### config.mk
export PLATFORM = ihp-sg13g2
export DESIGN_NAME = zx_key_reporter
export DESIGN_NICKNAME = d
export VERILOG_FILES = /design/src/rtl/zx_key_reporter.sv
export SDC_FILE = /design/constraint.sdc
export NUM_CORES = 1
export LEC_CHECK = 0
export ABC_AREA = 1
export BUFFER_PORTS_ARGS = -buffer_cell sg13g2_buf_2
export CORE_MARGIN = 30
export CORE_UTILIZATION = 50
export CTS_CLUSTER_SIZE = 5
export DETAILED_ROUTE_END_ITERATION = 10
export PLACE_DENSITY = 0.7
export RECOVER_POWER = 50
export SYNTH_ARGS = -nofsm -noshare
export SYNTH_HDL_FRONTEND = slang
export SYNTH_SLANG_ARGS = --single-unit
### constraint.sdc
create_clock -name clk -period 2.1 [get_ports clk]
set_clock_uncertainty 0.05 [all_clocks]
set_input_delay 0.63 -clock clk [delete_from_list [all_inputs] [get_ports clk]]
set_output_delay 0.63 -clock clk [all_outputs]
set_load 0.01 [all_outputs]
### src/rtl/zx_key_reporter.sv
// rtl/zx_key_reporter.sv - scans 31 keys and reports each change as a UART scan-code frame
// Optional macro BREAK_CODE_EN: a release sends an F0 prefix frame before the key code.
module zx_key_reporter #(
    parameter int CLK_HZ = 27000000,
    parameter int BAUD   = 115200
) (
    input  logic        clk,
    input  logic        reset_n,
    input  logic [39:0] keys,
    output logic        txd,
    output logic        busy,
    output logic        byte_done
);

    localparam int BIT_PERIOD = CLK_HZ / BAUD;
    localparam int BW         = (BIT_PERIOD > 1) ? $clog2(BIT_PERIOD) : 1;
    localparam logic [BW-1:0] BAUD_LAST = BW'(BIT_PERIOD - 1);

`ifdef BREAK_CODE_EN
    typedef enum logic [1:0] {SCAN = 2'd0, PREFIX = 2'd1, CODE = 2'd2} state_t;
`else
    typedef enum logic [1:0] {SCAN = 2'd0, CODE = 2'd2} state_t;
`endif

    state_t        state_q, state_d;
    logic [4:0]    idx_q, idx_d;
    logic [30:0]   prev_q, prev_d;
    logic [7:0]    shift_q, shift_d;
    logic [3:0]    bit_q, bit_d;
    logic [BW-1:0] baud_q, baud_d;
    logic          txd_q, txd_d;
`ifdef BREAK_CODE_EN
    logic [7:0]    code_q, code_d;
`endif

    logic          last_tick;
    logic          key_now;
    logic          unused_keys;

    assign unused_keys = ^keys[39:31];

    function automatic logic [7:0] key_code(input logic [4:0] i);
        case (i)
            5'd0:    key_code = 8'h15;
            5'd1:    key_code = 8'h1D;
            5'd2:    key_code = 8'h24;
            5'd3:    key_code = 8'h2D;
            5'd4:    key_code = 8'h2C;
            5'd5:    key_code = 8'h1C;
            5'd6:    key_code = 8'h1B;
            5'd7:    key_code = 8'h23;
            5'd8:    key_code = 8'h2B;
            5'd9:    key_code = 8'h34;
            5'd10:   key_code = 8'h1A;
            5'd11:   key_code = 8'h22;
            5'd12:   key_code = 8'h21;
            5'd13:   key_code = 8'h2A;
            5'd14:   key_code = 8'h32;
            5'd15:   key_code = 8'h16;
            5'd16:   key_code = 8'h1E;
            5'd17:   key_code = 8'h26;
            5'd18:   key_code = 8'h25;
            5'd19:   key_code = 8'h2E;
            5'd20:   key_code = 8'h36;
            5'd21:   key_code = 8'h3D;
            5'd22:   key_code = 8'h3E;
            5'd23:   key_code = 8'h46;
            5'd24:   key_code = 8'h45;
            5'd25:   key_code = 8'h12;
            5'd26:   key_code = 8'h59;
            5'd27:   key_code = 8'h14;
            5'd28:   key_code = 8'h11;
            5'd29:   key_code = 8'h29;
            5'd30:   key_code = 8'h5A;
            default: key_code = 8'h00;
        endcase
    endfunction

    assign last_tick = (baud_q == BAUD_LAST);
    assign key_now   = keys[idx_q];

    always_comb begin
        state_d = state_q;
        idx_d   = idx_q;
        prev_d  = prev_q;
        shift_d = shift_q;
        bit_d   = bit_q;
        baud_d  = baud_q;
        txd_d   = txd_q;
`ifdef BREAK_CODE_EN
        code_d  = code_q;
`endif
        case (state_q)
            SCAN: begin
                txd_d = 1'b1;
                idx_d = (idx_q == 5'd30) ? 5'd0 : idx_q + 5'd1;
                if (key_now != prev_q[idx_q]) begin
                    // Start bit goes out on the very next clock.
                    prev_d[idx_q] = key_now;
                    bit_d         = 4'd0;
                    baud_d        = '0;
                    txd_d         = 1'b0;
                    state_d       = CODE;
                    shift_d       = key_code(idx_q);
`ifdef BREAK_CODE_EN
                    code_d        = key_code(idx_q);
                    if (!key_now) begin
                        state_d = PREFIX;
                        shift_d = 8'hF0;
                    end
`endif
                end
            end
            default: begin
                if (last_tick) begin
                    baud_d = '0;
                    if (bit_q == 4'd9) begin
                        bit_d = 4'd0;
`ifdef BREAK_CODE_EN
                        if (state_q == PREFIX) begin
                            // Code frame follows the prefix stop bit with no idle gap.
                            state_d = CODE;
                            shift_d = code_q;
                            txd_d   = 1'b0;
                        end else begin
                            state_d = SCAN;
                            txd_d   = 1'b1;
                        end
`else
                        state_d = SCAN;
                        txd_d   = 1'b1;
`endif
                    end else begin
                        bit_d = bit_q + 4'd1;
                        if (bit_q == 4'd8) begin
                            txd_d = 1'b1;
                        end else begin
                            txd_d   = shift_q[0];
                            shift_d = {1'b0, shift_q[7:1]};
                        end
                    end
                end else begin
                    baud_d = baud_q + BW'(1);
                end
            end
        endcase
    end

    always_ff @(posedge clk or negedge reset_n) begin
        if (!reset_n) begin
            state_q <= SCAN;
            idx_q   <= 5'd0;
            prev_q  <= '0;
            shift_q <= '0;
            bit_q   <= 4'd0;
            baud_q  <= '0;
            txd_q   <= 1'b1;
`ifdef BREAK_CODE_EN
            code_q  <= '0;
`endif
        end else begin
            state_q <= state_d;
            idx_q   <= idx_d;
            prev_q  <= prev_d;
            shift_q <= shift_d;
            bit_q   <= bit_d;
            baud_q  <= baud_d;
            txd_q   <= txd_d;
`ifdef BREAK_CODE_EN
            code_q  <= code_d;
`endif
        end
    end

    assign txd       = txd_q;
    assign busy      = (state_q != SCAN);
    assign byte_done = busy && (bit_q == 4'd9) && last_tick;

endmodule

* Word-level counts from Yosys, hierarchy flattened
Memories as Yosys holds them, arrays and structs flattened.
Index checks and enable logic that the tools add are counted.
** Storage, ports and cells
- Register bits after elaboration :: 59
- Latch bits :: 0
- Bits in writable memories :: 0
- Memory bits (read-only) :: 224
- Memories kept :: 1
** Cells by class
- Add/subtract/negate cells :: 3
- $mul :: 0
- Divide/modulo/power cells :: 0
- Order comparisons :: 3
- Equal/unequal tests :: 8
- Shifts and indexed selects :: 0
- Muxes and demuxes :: 29
- Bitwise operators :: 0
- Reductions and logical operators :: 11
** Memories
- (name not given) :: depth 32, bits a word 7, read ports 1, clocked after memory_dff 0, write ports 0, line 43 : case (i)
** Operators with widths (count)
- 8-bit 2-to-1 mux :: 8
- 31-bit bitwise mux :: 1
- 4-bit 2-to-1 mux :: 4
- 1-bit binary-select mux with 5-bit select :: 2
- 8-bit by 1-bit adder with 8-bit output, second input constant :: 1
- 4-bit equality test, second input constant :: 2
- 8-bit equality test, second input constant :: 1
- 1-bit 2-to-1 mux :: 8
- 2-bit 2-to-1 mux :: 4
- 5-bit by 7-bit < comparator with 1-bit output, second input constant :: 1
- 5-bit by 6-bit < comparator with 1-bit output, second input constant :: 1
- 2-bit nonzero test :: 3
- 5-bit by 1-bit adder with 5-bit output, second input constant :: 1
- 1-bit demux with 5-bit select :: 1
- 5-bit equality test, second input constant :: 1
- 5-bit by 1-bit greater-or-equal comparator with 1-bit output, second input constant :: 1
- 5-bit 2-to-1 mux :: 1
- 4-bit by 1-bit adder with 4-bit output, second input constant :: 1
- 2-bit by 1-bit inequality test with 1-bit output, second input constant :: 2
- 2-bit AND reduction :: 2
- 4-bit AND reduction :: 1
- 1-bit logical AND :: 3
- 3-bit AND reduction :: 1
- 2-bit zero test :: 1
- other kinds (2) :: 2

* Logic depth before layout (Yosys ltp)
Gate-level depths: netlist of the first run.
- Word-level depth :: 5
- Depth in mapped cells :: 18
- Mapped depth without buffers :: 16

* Worst setup path before layout of the first run
No wires, ideal clock.
- Path kind :: input -> register
- From :: input keys[7]
- To :: register shift_q[5]
- Arrival :: 1.593 ns
- Required time :: 1.931 ns
- Path slack :: 0.338 ns
- Stages on the path :: 14
- Buffers on the path :: 2
- Path through :: nand3_1 nand2_1 nor2_1 nor2_1 nor2_2 nand2_2 nor2_2 nand2_2 nand3_1 buf_8 nand3_1 buf_8 nand2_2 nand2_2
** On the way
- Cells in the longest elaborated chain, start to end :: 5
** Ends and longest elaborated chain
- start, declared :: line 9 : input logic [39:0] keys,
- 1-bit binary-select mux with 5-bit select :: line 80 : assign key_now = keys[idx_q];
- 1-bit 2-to-1 mux (not written as such) :: line 80
- 1-bit inequality test :: line 97 : if (key_now != prev_q[idx_q]) begin
- 2-bit inequality test (no source line)
- 4-bit AND reduction (no source line)
- end signal, assigned :: line 165 : shift_q <= shift_d;
- end, declared :: line 28 : logic [7:0] shift_q, shift_d;
Every way passes these cells. The select of a mux whose other input is x is not followed.
A chain may end at the register's enable or synchronous reset.

* Final worst setup path of the first run
- From :: register idx_q[0]
- To :: register baud_q[7]
** On the way
- Cells in the longest elaborated chain, start to end :: 4
- Elaborated cells between the ends (all ways) :: 6
** Ends and longest elaborated chain
- start, declared :: line 26 : logic [4:0] idx_q, idx_d;
- start signal, assigned :: line 163 : idx_q <= idx_d;
- 1-bit binary-select mux with 5-bit select (on tied branches) :: line 80, 97
- 1-bit 2-to-1 mux (on tied branches) :: line 80, 97
- 1-bit inequality test (*) :: line 97
- 2-bit inequality test (no source line) (*)
- end signal, assigned :: line 167 : baud_q <= baud_d;
- end, declared :: line 30 : logic [BW-1:0] baud_q, baud_d;
Every way passes the cells marked *; elsewhere a longest branch is shown, timed or not. The select of a mux whose other input is x is not followed.

==> impl_results.rst, run 1 <==
.. list-table::
   :header-rows: 1

   * - Metric
     - Value
   * - Status
     - finished, violations left
   * - Violated checks
     - fanout limit
   * - Post-synthesis to final-layout area growth
     - 9.37%
   * - Die Outline Area
     - 0.0347 sq mm
   * - CP Buf/Inv Count
     - 6
   * - Leakage power figure
     - 0.477 uW
   * - Netlist area before placement
     - 0.00796 sq mm
   * - Post-layout minimum cycle time
     - 1.95 ns
   * - Std-Cell Rows
     - 33
   * - Via count of the first global-routing pass
     - 4290
   * - Post-route ant nets
     - 0
   * - Clock network latency to the later pin of the worst-skew pair
     - 0.33 ns
   * - Power per cell area
     - 281 mW/mm^2
   * - Core outline area
     - 0.0157 sq mm
   * - Antenna violations before repair
     - 0
   * - Final Wtd Congestion
     - 0.461
   * - Clk Tree Root Cell
     - buf_4
   * - H-tree levels
     - 4
   * - Total number of vias
     - 4467
   * - Maximum resistive drop on vdd
     - 0.00508 V
   * - Worst Setup Start Kind
     - flop
   * - Yosys warns
     - 1
   * - Average size of a mapped cell
     - 12.8 sq um
   * - Kind of critical path
     - flop to flop
   * - Summed negative setup slack over all endpoints
     - 0 ns
   * - Number of buffers created by CTS
     - 17
   * - Cells along the critical path
     - buf_8 -> inv_8 -> buf_1 -> nand3_1 -> nand2_1 -> nor2_1 -> nor2_1 -> nor2_2 -> nand2_2 -> inv_1 -> nand2_2 -> nand2_2 -> nand3_1 -> buf_2 -> buf_1 -> a21oi_1 -> nand2b_1
   * - HPWL after detailed placement
     - 13.3 mm
   * - Nets in the synthesized netlist
     - 665
   * - Required @ worst endpoint
     - 2.26 ns
   * - CTS Buffer Depth
     - 2
   * - Initial cell density of the core
     - 50.7%
   * - Vertical die dimension
     - 186 um
   * - Reg clk slew, reported paths
     - 0.03 ns
   * - Layout cell share with drive strength beyond 1
     - 18.6%
   * - DIE WIDTH
     - 186 um
   * - Fraction of the cycle the final worst path needs
     - 92.8%
   * - Setup repair after global routing missed its margin
     - false
   * - Count of hold-fix buffers inserted at cts
     - 0
   * - R2r setup slk
     - 0.15 ns
   * - Final WL
     - 17.0 mm
   * - DRT iter0 DRCs
     - 264
   * - FMAX
     - 513 MHz
   * - Worst hold path class
     - flop to flop
   * - Max-capacitance violation count
     - 0
   * - Synthesized instance count
     - 623
   * - Max-fanout violation count
     - 1
   * - Via count normalized by instance count
     - 6.20
   * - Crit-path most repeated cell
     - nand2_2
   * - Clock sinks
     - 57
   * - Number of setup violations in the final report
     - 0
   * - Final hold viol count
     - 0
   * - Signal arrival time at the worst endpoint
     - 2.11 ns
   * - Main synth FF type
     - dfrbpq_1
   * - Highest-delay cell along the critical path
     - dfrbpq_1
   * - Actual slew at the worst max-slew pin
     - 0.286 ns
   * - Number of search-and-repair iterations in the first detailed-routing pass
     - 5
   * - Top-Level Pins
     - 45
   * - TritonCTS clock tree
     - built
   * - Diode insertion count for antenna repair
     - 0
   * - Critical path's top delay family
     - simple AND/OR/NAND/NOR gates
   * - Capturing element type of the critical path
     - flop
   * - Pin count of the biggest net entering global routing
     - 17
   * - Routed length per instance
     - 23.6 um
   * - Nets
     - 758
   * - Worst Path Max Fanout
     - 8
   * - Total power consumption of the routed design
     - 2440 uW
   * - Share of synthesized area occupied by flip-flops and latches
     - 35.1%
   * - Total routing usage reported by global routing
     - 6.72%
   * - Headroom to the max-slew limit
     - 88.6%
   * - Fill cell total of the finished layout
     - 919
   * - Number of synthesized register bits
     - 57
   * - Count of unresolved DRC violations after routing
     - 0
   * - Unique cell type count in the Yosys netlist
     - 30
   * - First-pass GRT wire length
     - 27.0 mm
   * - Total gr overflow
     - 0
   * - Number of well-tap cells placed
     - 0
   * - Max Transition Viols Final
     - 0
   * - CP max stage delay
     - 0.25 ns
   * - Port Buffer Count
     - 36
-- cells in the final DEF (no fill, tap or decap), drive strengths merged, types with 2 or more instances in the layout --
cell type / Yosys / final
nor4: 3 / 3
o21ai: 34 / 34
xor2: 2 / 2
buf: 38 / 129
dfrbpq: 57 / 57
nand4: 53 / 53
nor3: 11 / 11
inv: 48 / 55
nand3: 45 / 45
nand2: 191 / 191
a21oi: 21 / 21
nor2: 82 / 82
nor2b: 23 / 23
nand2b: 8 / 8
a22oi: 3 / 3
-- path summary, 6_finish.rpt --
| kind | end | startpoint | cells after the start |
|---|---|---|---|
| worst max-delay path | baud_q[7] | idx_q[0] | 17 |
| worst min-delay path | shift_q[5] | shift_q[5] | 2 |
| worst max register to register | baud_q[7] | idx_q[0] | 17 |
| worst min register to register | shift_q[5] | shift_q[5] | 2 |
| max in group asynchronous | prev_q[8] | reset_n | 3 |
| min in group asynchronous | bit_q[1] | reset_n | 1 |
-- final cells by class --
| cell class | instances | area, sq um | area share, % |
|---|---|---|---|
| multi-input cells | 480 | 4200 | 48.3 |
| flip-flops and latches | 57 | 2790 | 32.1 |
| repair buffers | 112 | 954 | 11.0 |
| clock buffers | 17 | 392 | 4.50 |
| inverters | 48 | 319 | 3.67 |
| clock inverters | 7 | 38.1 | 0.438 |
-- cells in the mapped netlist, types with 2 or more instances --
cell type  count  area [sq um]
nor3_1        10          90.7
inv_2          8          58.1
nand4_1       53           577
inv_1         36           196
nor2_1        65           472
a21oi_1       20           181
nor2b_1       23           209
xor2_1         2          29.0
inv_8          3          54.4
nand2_1      154          1120
dfrbpq_1      57          2790
nand2b_1       8          72.6
nand2_2       37           403
buf_1         12          87.1
nor4_1         3          32.7
buf_2          4          36.3
nand3_1       45           408
o21ai_1       34           308
nor2_2        17           185
buf_16         2          90.7
buf_8         15           354
a22oi_1        3          32.5
buf_4          5          72.6
-- per-layer routing --
metal / track usage, % / wire, um
Metal2: 18.2 / 9410
Metal3: 9.56 / 6660
Metal4: 0.0518 / 949
Metal5: 0 / 5
-- what timing repair did --
action	in CTS	in global routing
setup buffers	0	1
resized for setup	0	1
setup endpoints to repair	0	18
-- per-stage QoR --
step	worst slack, ns	std cells	hold slack [ns]	area (sq um)	util (%)
5_1_grt	0.0420	721	0.250	8700	55.5
2_1_floorplan	0.338	623	0.216	7960	-
3_3_place_gp	0.117	696	0.229	8260	52.7
6_report	0.150	721	0.239	8700	55.5
4_1_cts	0.111	720	0.239	8690	55.4
3_5_place_dp	0.0885	696	0.230	8260	52.7
-- tightest hold or removal path: cells and delay by family, from the launching register on --
kind | cells | cell delay, ns
AND/OR/NAND/NOR | 2 | 0.07
flip-flops | 1 | 0.18
-- sequential cells by signal, summed over array words and instances (netlist names) --
signal and flops:
baud_q 8, txd 1, bit_q 4, state_q 1, shift_q 7, prev_q 31
idx_q 5
-- power breakdown --
part / total, uW / switching, uW / internal [uW]
clock network: 923 / 340 / 583
logic: 69.2 / 40.4 / 28.8
registers: 1450 / 0 / 1450
-- cell families after synthesis --
family | Yosys count | synth area share, %
flops | 57 | 35.1
xor+xnor | 3 | 0.547
compound gates | 60 | 7.09
buf+inv | 86 | 12.1
simple gates | 417 | 45.2
Power figures use the tool's default switching activity.
==> inputs of run 2 (changes only) <==
--- a/config.mk
+++ b/config.mk
@@ -5,7 +5,7 @@
 export SDC_FILE = /design/constraint.sdc
 export NUM_CORES = 1
 export LEC_CHECK = 0
-export ABC_AREA = 1
+export ABC_AREA = 0
 export BUFFER_PORTS_ARGS = -buffer_cell sg13g2_buf_2
 export CORE_MARGIN = 30
 export CORE_UTILIZATION = 50
==> run 2 against run 1 <==
Compared with the run above: the flow still finishes with violations (fanout limit); first-iteration DRC count rose by 18%; wire length fell by 0.91%; total power fell by 3.1%; design area fell by 2.4%; worst hold slack improved by 0.013 ns; count of clock-buffer cells in the layout did not move; sequential share of layout area rose by 0.76 points; area after synthesis fell by 3.4%; clock power barely moved; die area fell by 2.3%; critical path depth fell by 6; sequential cell count did not move; critical path type unchanged; largest cell class unchanged; largest power group unchanged.
==> impl_results.rst, run 2 <==
.. list-table::
   :header-rows: 1

   * - Metric
     - Value
   * - Status
     - finished, violations left
   * - Violated checks
     - fanout limit
   * - Top-Level Pins
     - 45
   * - Unique cell type count in the Yosys netlist
     - 33
   * - Setup repair after global routing missed its margin
     - false
   * - Signal arrival time at the worst endpoint
     - 2.14 ns
   * - Number of search-and-repair iterations in the first detailed-routing pass
     - 4
   * - Kind of critical path
     - flop to flop
   * - Number of synthesized register bits
     - 57
   * - Worst hold slack
     - 0.252 ns
   * - Post-route ant nets
     - 0
   * - Clock sinks
     - 57
   * - Actual slew at the worst max-slew pin
     - 0.351 ns
   * - DRT iter0 DRCs
     - 312
   * - Worst Setup Start Kind
     - flop
   * - Flip-flop count of the largest register, all copies and words added
     - 31
   * - Port Buffer Count
     - 36
   * - Reg clk slew, reported paths
     - 0.03 ns
   * - Synthesized instance count
     - 541
   * - Register Area
     - 0.00279 sq mm
   * - Biggest regs
     - prev_q (31), baud_q (8), shift_q (7)
   * - Core outline area
     - 0.0149 sq mm
   * - Diode insertion count for antenna repair
     - 0
   * - DIE WIDTH
     - 184 um
   * - Routed length per instance
     - 26.7 um
   * - Via count of the first global-routing pass
     - 4101
   * - Capturing element type of the critical path
     - flop
   * - Nets in the synthesized netlist
     - 583
   * - Power per cell area
     - 279 mW/mm^2
   * - Clk Tree Root Cell
     - buf_4
   * - Area leader, netlist
     - dfrbpq_1
   * - HPWL after detailed placement
     - 13.1 mm
   * - Top library cells by usage in the layout, fill and taps aside
     - o21ai_1 (90), buf_1 (64), dfrbpq_1 (57), nand2_1 (54), nor2_1 (48)
   * - Total number of vias
     - 4222
   * - Max Transition Viols Final
     - 0
   * - Final Wtd Congestion
     - 0.578
   * - CP max stage delay
     - 0.21 ns
   * - Vertical die dimension
     - 184 um
   * - Std-Cell Rows
     - 32
   * - Multi-input combinational cell area
     - 0.00426 sq mm
   * - Number of well-tap cells placed
     - 0
   * - Number of buffers created by CTS
     - 17
   * - Dominant cells by area after synthesis
     - dfrbpq_1 (36%), o21ai_1 (11%), mux2_1 (9.7%)
   * - FMAX
     - 501 MHz
   * - Max-fanout violation count
     - 1
   * - Cells along the critical path
     - buf_2 -> buf_1 -> mux2_1 -> a22oi_1 -> a21o_1 -> nand3_1 -> nor2_2 -> buf_1 -> buf_1 -> a21oi_1 -> o21ai_1
   * - Initial cell density of the core
     - 51.5%
   * - Most frequently used cell type in the post-synthesis netlist
     - o21ai_1
   * - Via count normalized by instance count
     - 6.69
   * - Share of synthesized area occupied by flip-flops and latches
     - 36.3%
   * - Final hold viol count
     - 0
   * - Placement-stage cell area
     - 0.00809 sq mm
   * - Crit-path most repeated cell
     - buf_1
   * - Yosys top cell area share
     - 36.3%
   * - Count of unresolved DRC violations after routing
     - 0
   * - Worst hold path class
     - flop to flop
   * - Required @ worst endpoint
     - 2.24 ns
   * - Fill cell total of the finished layout
     - 862
   * - Yosys warns
     - 1
   * - Pin count of the biggest net entering global routing
     - 17
   * - Die Outline Area
     - 0.0339 sq mm
   * - Leakage power figure
     - 0.442 uW
   * - Nets
     - 668
   * - Headroom to the max-slew limit
     - 86.0%
   * - Main synth FF type
     - dfrbpq_1
   * - Netlist area before placement
     - 0.00769 sq mm
   * - Fraction of the cycle the final worst path needs
     - 95.1%
   * - Post-layout minimum cycle time
     - 2.00 ns
   * - Largest reg by FF count
     - prev_q
   * - Maximum resistive drop on vdd
     - 0.00405 V
   * - H-tree levels
     - 4
   * - Final WL
     - 16.9 mm
   * - Total gr overflow
     - 0
   * - Worst Path Max Fanout
     - 6
   * - Layout cell share with drive strength beyond 1
     - 10.8%
   * - Max-capacitance violation count
     - 0
   * - CTS Buffer Depth
     - 2
   * - Average size of a mapped cell
     - 14.2 sq um
   * - Post-route design area
     - 0.00850 sq mm
   * - TritonCTS clock tree
     - built
   * - Most common cell after layout, fill and taps aside
     - o21ai_1
   * - Total routing usage reported by global routing
     - 6.71%
   * - Count of hold-fix buffers inserted at cts
     - 0
   * - Antenna violations before repair
     - 0
   * - Number of resized instances in the post-cts repair step
     - 0
   * - Postcts setup bufs
     - 0
   * - Highest-delay cell along the critical path
     - buf_1
   * - Summed negative setup slack over all endpoints
     - 0 ns
   * - Most frequent cells after synthesis
     - o21ai_1 (90), dfrbpq_1 (57), nand2_1 (54)
   * - Post-synthesis to final-layout area growth
     - 10.5%
   * - Number of setup violations in the final report
     - 0
   * - First-pass GRT wire length
     - 26.4 mm
   * - Clock network latency to the later pin of the worst-skew pair
     - 0.33 ns
==> run 2: per-stage QoR <==
step           setup slack, ns  instances  total power [uW]  util, %
2_1_floorplan            0.304        541              1410        -
3_3_place_gp            0.0972        607              1460     54.2
3_5_place_dp           0.00910        607              1460     54.2
4_1_cts                  0.125        631              2390     57.1
5_1_grt                 0.0106        631              2440     56.9
6_report                 0.104        631              2370     56.9
==> run 2: cell type report <==
type	count	area share [%]
Multi-Input combinational cell	421	50.1
Inverter	19	1.24
Clock buffer	17	4.61
Sequential cell	57	32.9
Timing Repair Buffer	110	10.7
Clock inverter	7	0.449
==> run 2: logic make-up after synthesis <==
group	Yosys count	synth area share, %
compound gates	168	21.0
buf+inv	63	8.21
flops	57	36.3
simple gates	201	22.4
xor+xnor	10	1.89
mux	42	10.2
==> run 2: worst max-delay path: cells and delay by family, from the launching register on <==
kind,cells,cell delay (ns)
compound gates,4,0.44
flops,1,0.20
buf+inv,4,0.68
mux,1,0.20
simple gates,2,0.30
==> run 2: worst paths after layout <==
path	from	endpoint	slack, ns	cells after the start
max in group asynchronous	reset_n	prev_q[9]	0.86	3
setup reg to reg	idx_q[1]	prev_q[13]	0.10	11
min in group asynchronous	reset_n	baud_q[6]	0.55	1
hold reg to reg	prev_q[23]	prev_q[23]	0.25	2
setup / recovery	idx_q[1]	prev_q[13]	0.10	11
hold / removal	prev_q[23]	prev_q[23]	0.25	2
==> run 2: routing by layer <==
| metal | vias to the layer above | track usage (%) | routed length [um] |
|---|---|---|---|
| Metal3 | 172 | 10.8 | 7770 |
| Metal4 | 2 | 0.210 | 920 |
| Metal2 | 1947 | 16.4 | 8160 |
| Metal5 | - | 0 | 27 |
| Metal1 | 2101 | - | - |
==> run 2: power breakdown <==
part	total, uW	internal (uW)	switching (uW)
Combinational	74.0	35.4	38.6
Clock	922	583	339
Sequential	1370	1370	0
Total	2370	1990	378
